==> src/rtl/alu_pkg.sv <==
// Shared opcode and FSM encodings for the pipelined, handshaked ALU.
package alu_pkg;

    localparam logic [3:0] OP_ADD    = 4'b0000;
    localparam logic [3:0] OP_SUB    = 4'b0001;
    localparam logic [3:0] OP_AND    = 4'b0010;
    localparam logic [3:0] OP_OR     = 4'b0011;
    localparam logic [3:0] OP_XOR    = 4'b0100;
    localparam logic [3:0] OP_CMP    = 4'b0101;
    localparam logic [3:0] OP_LDADDR = 4'b0110;
    localparam logic [3:0] OP_STADDR = 4'b0111;
    localparam logic [3:0] OP_MUL    = 4'b1000;
    localparam logic [3:0] OP_SHL    = 4'b1001;
    localparam logic [3:0] OP_SHR    = 4'b1010;
    localparam logic [3:0] OP_SLT    = 4'b1011;

    typedef enum logic {
        ST_IDLE     = 1'b0,
        ST_MUL_BUSY = 1'b1
    } state_t;

endpackage

==> src/rtl/alu_mul_seq.sv <==
// Unsigned shift-add multiplier, one multiplier bit per clock.
// done is combinational and coincides with the edge that retires the last bit.
module alu_mul_seq #(
    parameter int WIDTH = 8
) (
    input  logic               clk,
    input  logic               rst_n,
    input  logic               start,
    input  logic [WIDTH-1:0]   a,
    input  logic [WIDTH-1:0]   b,
    output logic               done,
    output logic [2*WIDTH-1:0] product
);

    localparam int CW = $clog2(WIDTH);

    logic                 active_reg;
    logic [CW-1:0]        count_reg;
    logic [2*WIDTH-1:0]   mcand_reg;
    logic [WIDTH-1:0]     mplier_reg;
    logic [2*WIDTH-1:0]   acc_reg;
    logic [2*WIDTH-1:0]   addend;
    logic [2*WIDTH-1:0]   acc_next;

    // Partial product: shifted multiplicand gated by the current multiplier LSB.
    generate
        for (genvar gi = 0; gi < 2*WIDTH; gi++) begin : g_addend
            assign addend[gi] = mcand_reg[gi] & mplier_reg[0];
        end
    endgenerate

    assign acc_next = acc_reg + addend;
    assign done     = active_reg && (count_reg == CW'(WIDTH-1));
    assign product  = acc_next;

    always_ff @(posedge clk or negedge rst_n) begin
        if (!rst_n) begin
            active_reg <= 1'b0;
            count_reg  <= '0;
            mcand_reg  <= '0;
            mplier_reg <= '0;
            acc_reg    <= '0;
        end else if (start) begin
            active_reg <= 1'b1;
            count_reg  <= '0;
            mcand_reg  <= {{WIDTH{1'b0}}, a};
            mplier_reg <= b;
            acc_reg    <= '0;
        end else if (active_reg) begin
            acc_reg    <= acc_next;
            mcand_reg  <= {mcand_reg[2*WIDTH-2:0], 1'b0};
            mplier_reg <= {1'b0, mplier_reg[WIDTH-1:1]};
            count_reg  <= count_reg + CW'(1);
            if (count_reg == CW'(WIDTH-1)) begin
                active_reg <= 1'b0;
            end
        end
    end

endmodule

==> src/rtl/alu_pipe.sv <==
// Handshaked ALU: single-cycle ops register on the transfer edge, MUL runs
// through the sequential multiplier and holds off new work until it retires.
module alu_pipe
    import alu_pkg::*;
#(
    parameter int WIDTH  = 8,
    parameter bit MUL_EN = 1'b1
) (
    input  logic             clk,
    input  logic             rst_n,
    input  logic             in_valid,
    output logic             in_ready,
    input  logic [WIDTH-1:0] data_in1,
    input  logic [WIDTH-1:0] data_in2,
    input  logic [3:0]       opcode,
    input  logic             ALU_src,
    output logic             out_valid,
    input  logic             out_ready,
    output logic [WIDTH-1:0] result,
    output logic             compare,
    output logic             zero,
    output logic             carry,
    output logic             illegal,
    output logic             busy
);

    localparam int SHW = $clog2(WIDTH);

    state_t             state_reg;
    logic               out_valid_reg;
    logic [WIDTH-1:0]   result_reg;
    logic               compare_reg;
    logic               zero_reg;
    logic               carry_reg;
    logic               illegal_reg;

    logic               xfer;
    logic               is_mul;
    logic               mul_done;
    logic [2*WIDTH-1:0] mul_product;
    logic [WIDTH:0]     sum_w;
    logic [WIDTH:0]     diff_w;
    logic [SHW-1:0]     shamt;
    logic [WIDTH-1:0]   result_next;
    logic               compare_next;
    logic               carry_next;
    logic               illegal_next;

    assign in_ready = (state_reg == ST_IDLE) && (!out_valid_reg || out_ready);
    assign xfer     = in_valid && in_ready;
    assign is_mul   = ALU_src && (opcode == OP_MUL) && MUL_EN;

    assign sum_w  = {1'b0, data_in1} + {1'b0, data_in2};
    assign diff_w = {1'b0, data_in1} - {1'b0, data_in2};
    assign shamt  = data_in2[SHW-1:0];

    alu_mul_seq #(.WIDTH(WIDTH)) u_mul (
        .clk     (clk),
        .rst_n   (rst_n),
        .start   (xfer && is_mul),
        .a       (data_in1),
        .b       (data_in2),
        .done    (mul_done),
        .product (mul_product)
    );

    // The borrow bit of the subtraction doubles as the unsigned less-than for SLT.
    always_comb begin
        result_next  = '0;
        compare_next = 1'b0;
        carry_next   = 1'b0;
        illegal_next = 1'b0;
        if (!ALU_src) begin
            result_next = data_in2;
        end else begin
            case (opcode)
                OP_ADD, OP_LDADDR, OP_STADDR: begin
                    result_next = sum_w[WIDTH-1:0];
                    carry_next  = sum_w[WIDTH];
                end
                OP_SUB: begin
                    result_next = diff_w[WIDTH-1:0];
                    carry_next  = diff_w[WIDTH];
                end
                OP_AND: result_next = data_in1 & data_in2;
                OP_OR:  result_next = data_in1 | data_in2;
                OP_XOR: result_next = data_in1 ^ data_in2;
                OP_CMP: compare_next = (data_in1 == data_in2);
                OP_MUL: illegal_next = !MUL_EN;
                OP_SHL: result_next = data_in1 << shamt;
                OP_SHR: result_next = data_in1 >> shamt;
                OP_SLT: result_next = {{(WIDTH-1){1'b0}}, diff_w[WIDTH]};
                default: illegal_next = 1'b1;
            endcase
        end
    end

    always_ff @(posedge clk or negedge rst_n) begin
        if (!rst_n) begin
            state_reg     <= ST_IDLE;
            out_valid_reg <= 1'b0;
            result_reg    <= '0;
            compare_reg   <= 1'b0;
            zero_reg      <= 1'b0;
            carry_reg     <= 1'b0;
            illegal_reg   <= 1'b0;
        end else if (xfer) begin
            if (is_mul) begin
                state_reg     <= ST_MUL_BUSY;
                out_valid_reg <= 1'b0;
            end else begin
                out_valid_reg <= 1'b1;
                result_reg    <= result_next;
                compare_reg   <= compare_next;
                zero_reg      <= (result_next == '0);
                carry_reg     <= carry_next;
                illegal_reg   <= illegal_next;
            end
        end else if ((state_reg == ST_MUL_BUSY) && mul_done) begin
            state_reg     <= ST_IDLE;
            out_valid_reg <= 1'b1;
            result_reg    <= mul_product[WIDTH-1:0];
            compare_reg   <= 1'b0;
            zero_reg      <= (mul_product[WIDTH-1:0] == '0);
            carry_reg     <= |mul_product[2*WIDTH-1:WIDTH];
            illegal_reg   <= 1'b0;
        end else if (out_valid_reg && out_ready) begin
            out_valid_reg <= 1'b0;
        end
    end

    assign out_valid = out_valid_reg;
    assign result    = result_reg;
    assign compare   = compare_reg;
    assign zero      = zero_reg;
    assign carry     = carry_reg;
    assign illegal   = illegal_reg;
    assign busy      = (state_reg == ST_MUL_BUSY);

endmodule
==> config.mk <==
export PLATFORM = asap7
export DESIGN_NAME = alu_pipe
export DESIGN_NICKNAME = d
export VERILOG_FILES = /design/src/rtl/alu_pkg.sv /design/src/rtl/alu_mul_seq.sv /design/src/rtl/alu_pipe.sv
export SDC_FILE = /design/constraint.sdc
export NUM_CORES = 1
export LEC_CHECK = 0
export BUFFER_PORTS_ARGS = -buffer_cell BUFx2_ASAP7_75t_R
export CORE_MARGIN = 2
export CORE_UTILIZATION = 50
export CORNER = BC
export CTS_CLUSTER_SIZE = 8
export DETAILED_ROUTE_END_ITERATION = 10
export PLACE_DENSITY = 0.78
export SYNTH_ARGS = -nofsm -noshare
export SYNTH_HDL_FRONTEND = slang
export SYNTH_SLANG_ARGS = --single-unit
export TNS_END_PERCENT = 1
==> constraint.sdc <==
# times in ps, capacitances in fF
create_clock -name clk -period 560 [get_ports clk]
set_clock_uncertainty 15 [all_clocks]
set_input_delay 56 -clock clk [delete_from_list [all_inputs] [get_ports clk]]
set_output_delay 56 -clock clk [all_outputs]
set_load 2 [all_outputs]
==> qor.txt, run 1 <==
Final Hold Violating Endpoints = 0
Most frequent cells in the layout = INVx1, NAND2x1, OA211x2, DFFASRHQNx1, TIEHIx1
Mapped Cells = 724
ANT cells = 0
# nets final = 802
Overflow after GRT = 0
Reg clk slew, reported paths = 16 ps
Min-Delay Path Depth = 2
CTS Sinks = 58
Register area share after synthesis = 24.59%
Number of CTS-inserted buffers = 9
Arr. time, crit path = 427 ps
Final setup violation count = 0
TritonRoute pass-1 iters = 4
Dpl hpwl = 1488 microns
Core Area = 172.2 sq um
CTS tree = built
Cell variety after synth = 50
DP Area = 92.71 sq um
Root buf cell = BUFx4
Initial DRC Count = 274
Sw Pwr = 0.5828 mW
RSZ-0062 raised after global routing = false
Max_cap viols = 0
First-pass GRT wire length = 3150 microns
Fmax = 2502 MHz
Depth of the most critical reg-to-reg path = 13
Setup TNS = 0 ps
Crit start category = flip-flop
Vias in the first global route = 6,217
Final ANT Viol Nets = 0
Mapped Area = 89.41 sq um
Tcrit/Tclk final = 71.36%
Crit path max fanout = 44
Die height = 17.37 microns
Die area = 301.8 sq um
CP required = 587 ps
Area grow syn2layout = 5.658%
Final Max Slew Viols = 0
Worst-Skew Late Latency = 47 ps
Hold crit path type = in -> reg
I/O Pins = 40
Fin area = 94.46 sq um
Most common cell after layout, fill and taps aside = INVx1
Sw frac = 41.98%
Detailed Route WL = 1994 microns
Peak supply drop = 4388 uV
Wire length on M3 = 978 microns
Avg Cell Area, Syn = 0.1235 sq um
Layout cell share with drive strength beyond 1 = 37.10%
Min cycle time layout = 399.6 ps
Buffers on Ports = 39
Gate power share = 64.2%
Headroom to the max-slew limit = 40.73%
M4 Routed Length = 248 microns
Status = completed
LEAKAGE = 53.17 nW
Worst-Margin Slew = 189.7 ps
Initial Util = 51.93%
Setup bufs post-CTS = 0
Row count = 48
Internal power = 0.8054 mW
Register share of total power = 26.4%
Synth Register Bits = 58
Pin count of the biggest net entering global routing = 59
Die width = 17.37 microns
Hold Buf Count CTS = 0
YS warnings = 1
Worst setup EP type = flip-flop
GPL Wtd Cong = 0.6121
Routed WL per cell = 2.279 microns
Longest Clk Path Bufs = 2
Critical setup path kind = reg -> reg
Post-CTS sizing = 0
Gr usage total = 7.810%
DR DRC count = 0
Via Count = 7,091
H-tree depth = 3
Power per cell area = 14,700 nW/um^2
M2 Wirelength = 720 microns
Clock power frac = 9.4%
Detailed-route vias per instance = 8.104
## synthesized netlist by cell type, drive strengths merged
master | instances | area (sq um)
AND2 | 24 | 2.158
AND3 | 20 | 1.764
AND4 | 9 | 0.9185
AND5 | 6 | 0.6998
AO21 | 51 | 4.461
AO211 | 6 | 1.400
AO22 | 7 | 0.9185
AO221 | 7 | 1.021
AO222 | 3 | 0.5249
AO31 | 1 | 0.2333
AO32 | 7 | 0.8165
AOI21 | 14 | 1.633
AOI211 | 2 | 0.3499
AOI22 | 4 | 0.5832
AOI221 | 2 | 0.4082
BUF | 61 | 5.176
DFFASRHQN | 58 | 21.99
FA | 3 | 0.6124
INV | 71 | 3.149
MAJ | 13 | 1.706
NAND2 | 63 | 5.570
NAND3 | 2 | 0.3208
NOR2 | 36 | 3.208
NOR3 | 1 | 0.1604
OA21 | 40 | 4.082
OA211 | 61 | 7.115
OA22 | 5 | 0.7290
OA221 | 4 | 0.9331
OA31 | 2 | 0.4374
OA33 | 1 | 0.1458
OAI21 | 10 | 1.166
OAI22 | 2 | 0.2916
OR2 | 23 | 2.041
OR3 | 39 | 3.412
OR4 | 14 | 1.429
OR5 | 9 | 1.050
TIEHI | 1 | 0.04374
XNOR2 | 30 | 4.826
XOR2 | 12 | 1.925
## power by group through the flow
stage | clock network [mW] | logic [mW] | registers (mW)
floorplan | 0 | 0.860 | 0.332
global placement | 0 | 0.879 | 0.367
detailed placement | 0 | 0.886 | 0.370
CTS | 0.131 | 0.889 | 0.366
global route | 0.136 | 0.927 | 0.373
finish | 0.130 | 0.892 | 0.367
## layout make-up
cell class / instances / area, sq um
fillers: 887 / 77.70
multi-input cells: 533 / 59.05
flip-flops and latches: 58 / 21.99
repair buffers: 43 / 3.193
inverters: 71 / 3.149
well taps: 96 / 2.799
tie cells: 58 / 2.537
clock buffers: 11 / 1.327
clock inverters: 5 / 0.4228
## metrics by stage
step	power [mW]	std cells	utilization [%]	setup slack [ps]	hold slack (ps)
after floorplan	1.192	781	-	165.3	22.31
after global placement	1.246	859	53.85	171.1	24.03
after detailed placement	1.256	859	53.85	166.0	24.03
after CTS	1.386	875	54.87	165.9	14.98
after global routing	1.435	875	54.87	158.8	13.78
final	1.388	875	54.87	160.4	16.83
## cell families (layout without fill, tap and decap cells)
| group | count (synthesis) | after routing | synth area share [%] |
|---|---|---|---|
| other cells | 1 | 58 | 0.04892 |
| simple gates | 246 | 246 | 25.42 |
| flops | 58 | 58 | 24.59 |
| compound gates | 229 | 229 | 30.48 |
| buf+inv | 132 | 130 | 9.312 |
| fa+ha+maj | 16 | 16 | 2.593 |
| xor+xnor | 42 | 42 | 7.551 |
## path summary, 6_finish.rpt
path / slack [ps] / end / startpoint
setup reg to reg: 160 / carry / u_mul.mplier_reg[0]
hold / removal: 17 / u_mul.mplier_reg[5] / data_in2[5]
hold reg to reg: 24 / result[1] / result[1]
setup / recovery: 160 / carry / u_mul.mplier_reg[0]
min in group asynchronous: 30 / u_mul.acc_reg[10] / rst_n
max in group asynchronous: 463 / u_mul.mplier_reg[1] / rst_n
## critical path: stages (launching register included)
cell and delay (ps):
DFFASRHQNx1 40, BUFx3 41, OR3x1 21, INVx2 9, FAx1 30, AO211x2 32
AO211x2 21, AND5x1 35, OR3x1 17, AND5x1 29, OR2x2 16, XNOR2x2 25
OR5x1 33, OA31x2 19
## per-layer routing
metal | part of all wire [%] | GRT usage (%)
M6 | 0 | 0
M2 | 36 | 18.44
M4 | 12 | 1.928
M5 | 2.3 | 1.867
M3 | 49 | 15.55
M7 | 0 | 0
Note: power is estimated with default switching activity, not from simulation.
==> inputs of run 2 (changes only) <==
PLACE_DENSITY = 0.8   (was 0.78)
clock period = 330 ps   (was 560 ps; I/O delays follow)
==> run 2 against run 1 <==
The run now ends with negative setup slack unresolved. Design area increased by 3.8%. Sequential power increased by 67%. Global-route usage about the same. Clock power increased by 74%. Count of clock-buffer cells in the layout increased by 1. Hold slack got worse by 13 ps. Fmax increased by 20%. Via count about the same. Critical path type unchanged. Critical endpoint unchanged.
==> qor.txt, run 2 (synthesis gave the netlist of run 1 again) <==
First-pass GRT wire length = 3137 microns (-0.41%)
Crit path max fanout = 4 (-91%)
CP required = 357 ps (-230 ps)
Worst setup EP type = flip-flop
Max_cap viols = 0 (unchanged)
H-tree depth = 3 (unchanged)
Layout cell share with drive strength beyond 1 = 40.07% (+3.0 points)
Longest Clk Path Bufs = 2 (unchanged)
Gate power share = 65.2% (+1.0 points)
Largest stage delay, worst path = 52 ps (+11 ps)
Critical path's slowest cell = DFFASRHQNx1
Buffers on Ports = 39 (unchanged)
Via Count = 7,092 (+0.014%)
LEAKAGE = 56.20 nW (+5.7%)
Clock power frac = 9.4% (about the same)
Initial DRC Count = 221 (-19%)
CTS Sinks = 58 (unchanged)
Die area = 301.8 sq um (unchanged)
Fmax = 2999 MHz (+20%)
Worst-Skew Late Latency = 46 ps (about the same)
Critical setup path kind = reg -> reg
Root buf cell = BUFx4
# fillers = 949 (+7.0%)
Final Max Slew Viols = 0 (unchanged)
Worst-Margin Slew = 185.6 ps (-4.097 ps)
I/O Pins = 40 (unchanged)
DR DRC count = 0 (unchanged)
Placed cells = 885 (+3.0%)
FF+latch area = 21.99 sq um (unchanged)
Status = complete, but fails checks
Hold crit path type = in -> reg
GPL Wtd Cong = 0.6067 (-0.88%)
Detailed-route vias per instance = 7.776 (-4.0%)
Headroom to the max-slew limit = 42.01% (+1.3 points)
Total power = 2.410 mW (+74%)
Dpl hpwl = 1522 microns (+2.3%)
Number of CTS-inserted buffers = 9 (unchanged)
Internal power = 1.424 mW (+77%)
Sw Pwr = 0.9857 mW (+69%)
Most frequent cells in the layout = INVx1, NAND2x1, OA211x2, DFFASRHQNx1, TIEHIx1
Area grow syn2layout = 9.637%
Final setup violation count = 1 (+1)
Min cycle time layout = 333.5 ps (-66.12 ps)
Pin count of the biggest net entering global routing = 59 (unchanged)
Crit path setup slack, layout = -3.487 ps (-163.9 ps)
Vias in the first global route = 6,328 (+1.8%)
Most common cell after layout, fill and taps aside = INVx1
Die height = 17.37 microns (unchanged)
Initial Util = 51.93% (unchanged)
RSZ-0062 raised after global routing = true
Detailed Route WL = 1963 microns (-1.6%)
Final ANT Viol Nets = 0 (unchanged)
Overflow after GRT = 0 (unchanged)
Power per cell area = 24,590 nW/um^2 (+67%)
Core Area = 172.2 sq um (unchanged)
TritonRoute pass-1 iters = 4 (unchanged)
Gr usage total = 7.788% (-0.022 points)
Violations in the final reports = negative setup slack
CTS tree = built
Peak supply drop = 7056 uV (+61%)
Tcrit/Tclk final = 101.1% (+30 points)
Sw frac = 40.90% (-1.1 points)
# nets final = 840 (+4.7%)
Setup TNS = -3.487 ps (-3.487 ps)
Worst-path cell chain = OR3x1 > INVx2 > FAx1 > AO211x2 > AO211x2 > AND5x2 > OR3x1 > AND5x1 > OR2x2 > XNOR2x2 > OR5x1 > OA31x2
Final Hold Violating Endpoints = 0 (unchanged)
Post-Layout Cell Count = 912 (+4.2%)
Arr. time, crit path = 361 ps (-66 ps)
Routed WL per cell = 2.152 microns (-5.5%)
ANT cells = 0 (unchanged)
Area of the multi-input gates = 59.22 sq um (+0.30%)
Register share of total power = 25.4% (-1.0 points)
Row count = 48 (unchanged)
Crit start category = flip-flop
Die width = 17.37 microns (unchanged)
Reg clk slew, reported paths = 16 ps (about the same)
[run 2: cell type report]
type,instances,share of cell area [%]
clock buffer,12,1.592
clock inverter,3,0.2529
inverter,71,3.213
multi-input combinational,533,60.42
sequential,58,22.43
tap,96,2.856
tie,58,2.588
timing repair buffer,81,6.649
[run 2: path summary, 6_finish.rpt]
check	startpoint	cells after the start	slack [ps]	end
worst max-delay path	u_mul.mplier_reg[0]	12	-3	carry
worst min-delay path	data_in1[4]	2	3	u_mul.mcand_reg[4]
worst max register to register	u_mul.mplier_reg[0]	12	-3	carry
worst min register to register	result[4]	1	25	result[4]
max in group asynchronous	rst_n	1	257	u_mul.mplier_reg[5]
min in group asynchronous	rst_n	1	9	u_mul.mcand_reg[15]
[run 2: per-stage QoR]
step	hold WS, ps	area [sq um]	util, %	setup slack, ps
after floorplan	1.097	92.26	-	-39.90
after global placement	24.38	95.28	55.34	0.3539
after detailed placement	24.55	95.28	55.34	-2.028
after CTS	1.551	97.93	56.89	0.2069
after global routing	2.048	98.02	56.94	-10.70
final	3.497	98.02	56.94	-3.487
[run 2: what timing repair did]
action	4_1_cts	5_1_grt
endpoints found under the setup margin	1	2
setup buffers	1	1
pin swaps	4	2
gates cloned	0	0
resized for setup	2	0
hold buffers	10	0
hold endpoints to repair	10	0
[run 2: per-layer routing]
metal | wire (microns) | global-route usage (%)
M6 | 0 | 0
M5 | 50 | 1.987
M2 | 699 | 17.51
M3 | 1006 | 16.46
M7 | 0 | 0
M4 | 205 | 1.514
[run 2: worst max-delay path: cells and delay by family, from the launching register on]
kind / cells / cell delay (ps)
xor gates and xnor gates: 1 / 25
adders and majority gates: 1 / 26
DFF: 1 / 52
buffers and inverters: 1 / 9
and+or+nand+nor: 6 / 135
AOI/OAI and AO/OA: 3 / 67
[run 2: power groups by stage]
stage          clock network (mW)  logic [mW]  registers (mW)
2_1_floorplan                   0        1.47           0.563
3_3_place_gp                    0        1.54           0.616
3_5_place_dp                    0        1.55           0.619
4_1_cts                     0.228        1.57           0.612
5_1_grt                     0.235        1.63           0.624
6_report                    0.226        1.57           0.612
==> inputs of run 3 (changes only) <==
CTS_CLUSTER_DIAMETER = 5   (was not set)
RECOVER_POWER = 100   (was not set)
==> run 3 against run 2 <==
The run still ends with negative setup slack unresolved. Largest cell class unchanged. Design area about the same. Worst setup slack improved by 0.91 ps. Non-clock buffer count unchanged. Largest power group unchanged. Global-route usage unchanged. Critical endpoint unchanged. Combinational power about the same. Wire length increased by 0.10%. Die area unchanged. First-iteration DRC count increased by 0.45%. Total power about the same.
==> qor.txt, run 3 (synthesis gave the netlist of run 1 again) <==
Die area = 301.8 sq um (unchanged)
Finished Core Util = 56.89% (about the same)
Routed WL per cell = 2.155 microns (+0.10%)
Violations in the final reports = negative setup slack
FF+latch area = 21.99 sq um (unchanged)
Final Max Slew Viols = 0 (unchanged)
Most frequent cells in the layout = INVx1, NAND2x1, OA211x2, DFFASRHQNx1, TIEHIx1
First-pass GRT wire length = 3137 microns (unchanged)
Area of the multi-input gates = 59.22 sq um (unchanged)
Final ANT Viol Nets = 0 (unchanged)
Gate power share = 65.2% (about the same)
Die height = 17.37 microns (unchanged)
Clock power frac = 9.4% (about the same)
Crit start category = flip-flop
Final Hold Violating Endpoints = 0 (unchanged)
Crit path setup slack, layout = -2.578 ps (+0.9090 ps)
Hold Worst Slack = 3.521 ps (+0.02341 ps)
Total power = 2.409 mW (about the same)
CTS tree = built
Fmax = 3007 MHz (+0.27%)
Vias in the first global route = 6,328 (unchanged)
Peak supply drop = 7061 uV (about the same)
I/O Pins = 40 (unchanged)
Most common cell after layout, fill and taps aside = INVx1
# nets final = 840 (unchanged)
Headroom to the max-slew limit = 42.02% (about the same)
M3 Track Usage GR = 16.46% (unchanged)
R2r setup slk = -3 ps (about the same)
Die width = 17.37 microns (unchanged)
Placed cells = 885 (unchanged)
Tcrit/Tclk final = 100.8% (-0.28 points)
Max_cap viols = 0 (unchanged)
Overflow after GRT = 0 (unchanged)
Area grow syn2layout = 9.556% (about the same)
Post-Layout Cell Count = 912 (unchanged)
Final setup violation count = 1 (unchanged)
DR DRC count = 0 (unchanged)
Initial Util = 51.93% (unchanged)
Layout cell share with drive strength beyond 1 = 40.07% (unchanged)
Worst-Margin Slew = 185.5 ps (-0.02020 ps)
Hold crit path type = in -> reg
Row count = 48 (unchanged)
# fillers = 952 (+0.32%)
Arr. time, crit path = 360 ps (about the same)
Dpl hpwl = 1522 microns (unchanged)
Min cycle time layout = 332.6 ps (-0.9090 ps)
Worst setup EP type = flip-flop
Worst-Skew Late Latency = 46 ps (about the same)
Buffers on Ports = 39 (unchanged)
Initial DRC Count = 222 (+0.45%)
Internal power = 1.423 mW (-0.11%)
Sw Pwr = 0.9859 mW (about the same)
LEAKAGE = 55.99 nW (-0.37%)
CP required = 357 ps (about the same)
Crit path max fanout = 4 (unchanged)
Root buf cell = BUFx4
Detailed Route WL = 1965 microns (+0.10%)
Status = complete, but fails checks
CTS Sinks = 58 (unchanged)
Via Count = 7,040 (-0.73%)
Sw frac = 40.93% (about the same)
Detailed-route vias per instance = 7.719 (-0.73%)
Pin count of the biggest net entering global routing = 59 (unchanged)
Critical setup path kind = reg -> reg
Core Area = 172.2 sq um (unchanged)
GRT M2 Usage = 17.51% (unchanged)
TritonRoute pass-1 iters = 4 (unchanged)
Reg clk slew, reported paths = 16 ps (about the same)
RSZ-0062 raised after global routing = true
Power per cell area = 24,590 nW/um^2 (about the same)
Register share of total power = 25.4% (about the same)
GR Layer Usage M4 = 1.514% (unchanged)
Gr usage total = 7.788% (unchanged)
Number of CTS-inserted buffers = 9 (unchanged)
H-tree depth = 3 (unchanged)
GPL Wtd Cong = 0.6067 (unchanged)
Dpl ws = -2.028 ps (unchanged)
Longest Clk Path Bufs = 2 (unchanged)
ANT cells = 0 (unchanged)
GRT busiest layer = M2
run 3: path summary, 6_finish.rpt:
| kind | cells past startpoint | from | to |
|---|---|---|---|
| min | 2 | data_in1[4] | u_mul.mcand_reg[4] |
| max in group asynchronous | 1 | rst_n | u_mul.mplier_reg[5] |
| min reg2reg | 1 | result[4] | result[4] |
| max | 12 | u_mul.mplier_reg[0] | carry |
| min in group asynchronous | 1 | rst_n | u_mul.mcand_reg[15] |
| max reg2reg | 12 | u_mul.mplier_reg[0] | carry |
run 3: cell type report:
type / instances / area share [%]
timing repair buffer: 81 / 6.579
tap: 96 / 2.858
clock inverter: 3 / 0.2531
multi-input combinational: 533 / 60.46
sequential: 58 / 22.45
tie: 58 / 2.590
clock buffer: 12 / 1.593
inverter: 71 / 3.215
run 3: critical path, stage by stage, from the launching register on:
cell	delay, ps
DFFASRHQNx1	52
OR3x1	17
INVx2	9
FAx1	26
AO211x2	28
AO211x2	21
AND5x2	32
OR3x1	15
AND5x1	26
OR2x2	15
XNOR2x2	25
OR5x1	28
OA31x2	18
run 3: per-stage QoR:
stage	cell area (sq um)	setup TNS, ps
after floorplan	92.26	-144.0
after global placement	95.28	0
after detailed placement	95.28	-2.028
after CTS	97.93	0
after global routing	97.95	-15.09
final	97.95	-2.578
run 3: timing repair:
action | in CTS | in global routing
hold buffers | 10 | 0
resized for setup | 2 | 0
setup endpoints to repair | 1 | 2
endpoints found under the hold margin | 10 | 0
pin swaps | 4 | 2
setup buffers | 1 | 1
run 3: power groups by stage:
| stage | Clock (mW) | Combinational, mW | Sequential [mW] |
|---|---|---|---|
| global placement | 0 | 1.54 | 0.616 |
| floorplan | 0 | 1.47 | 0.563 |
| global route | 0.235 | 1.63 | 0.624 |
| detailed placement | 0 | 1.55 | 0.619 |
| CTS | 0.228 | 1.57 | 0.612 |
| finish | 0.226 | 1.57 | 0.613 |
run 3: routing by layer:
layer	wire, microns	vias to the layer above	part of all wire, %
M7	0	-	0
M6	0	0	0
M5	50	0	2.5
M4	202	51	10
M3	1007	435	51
M2	704	3866	36
M1	-	2688	-
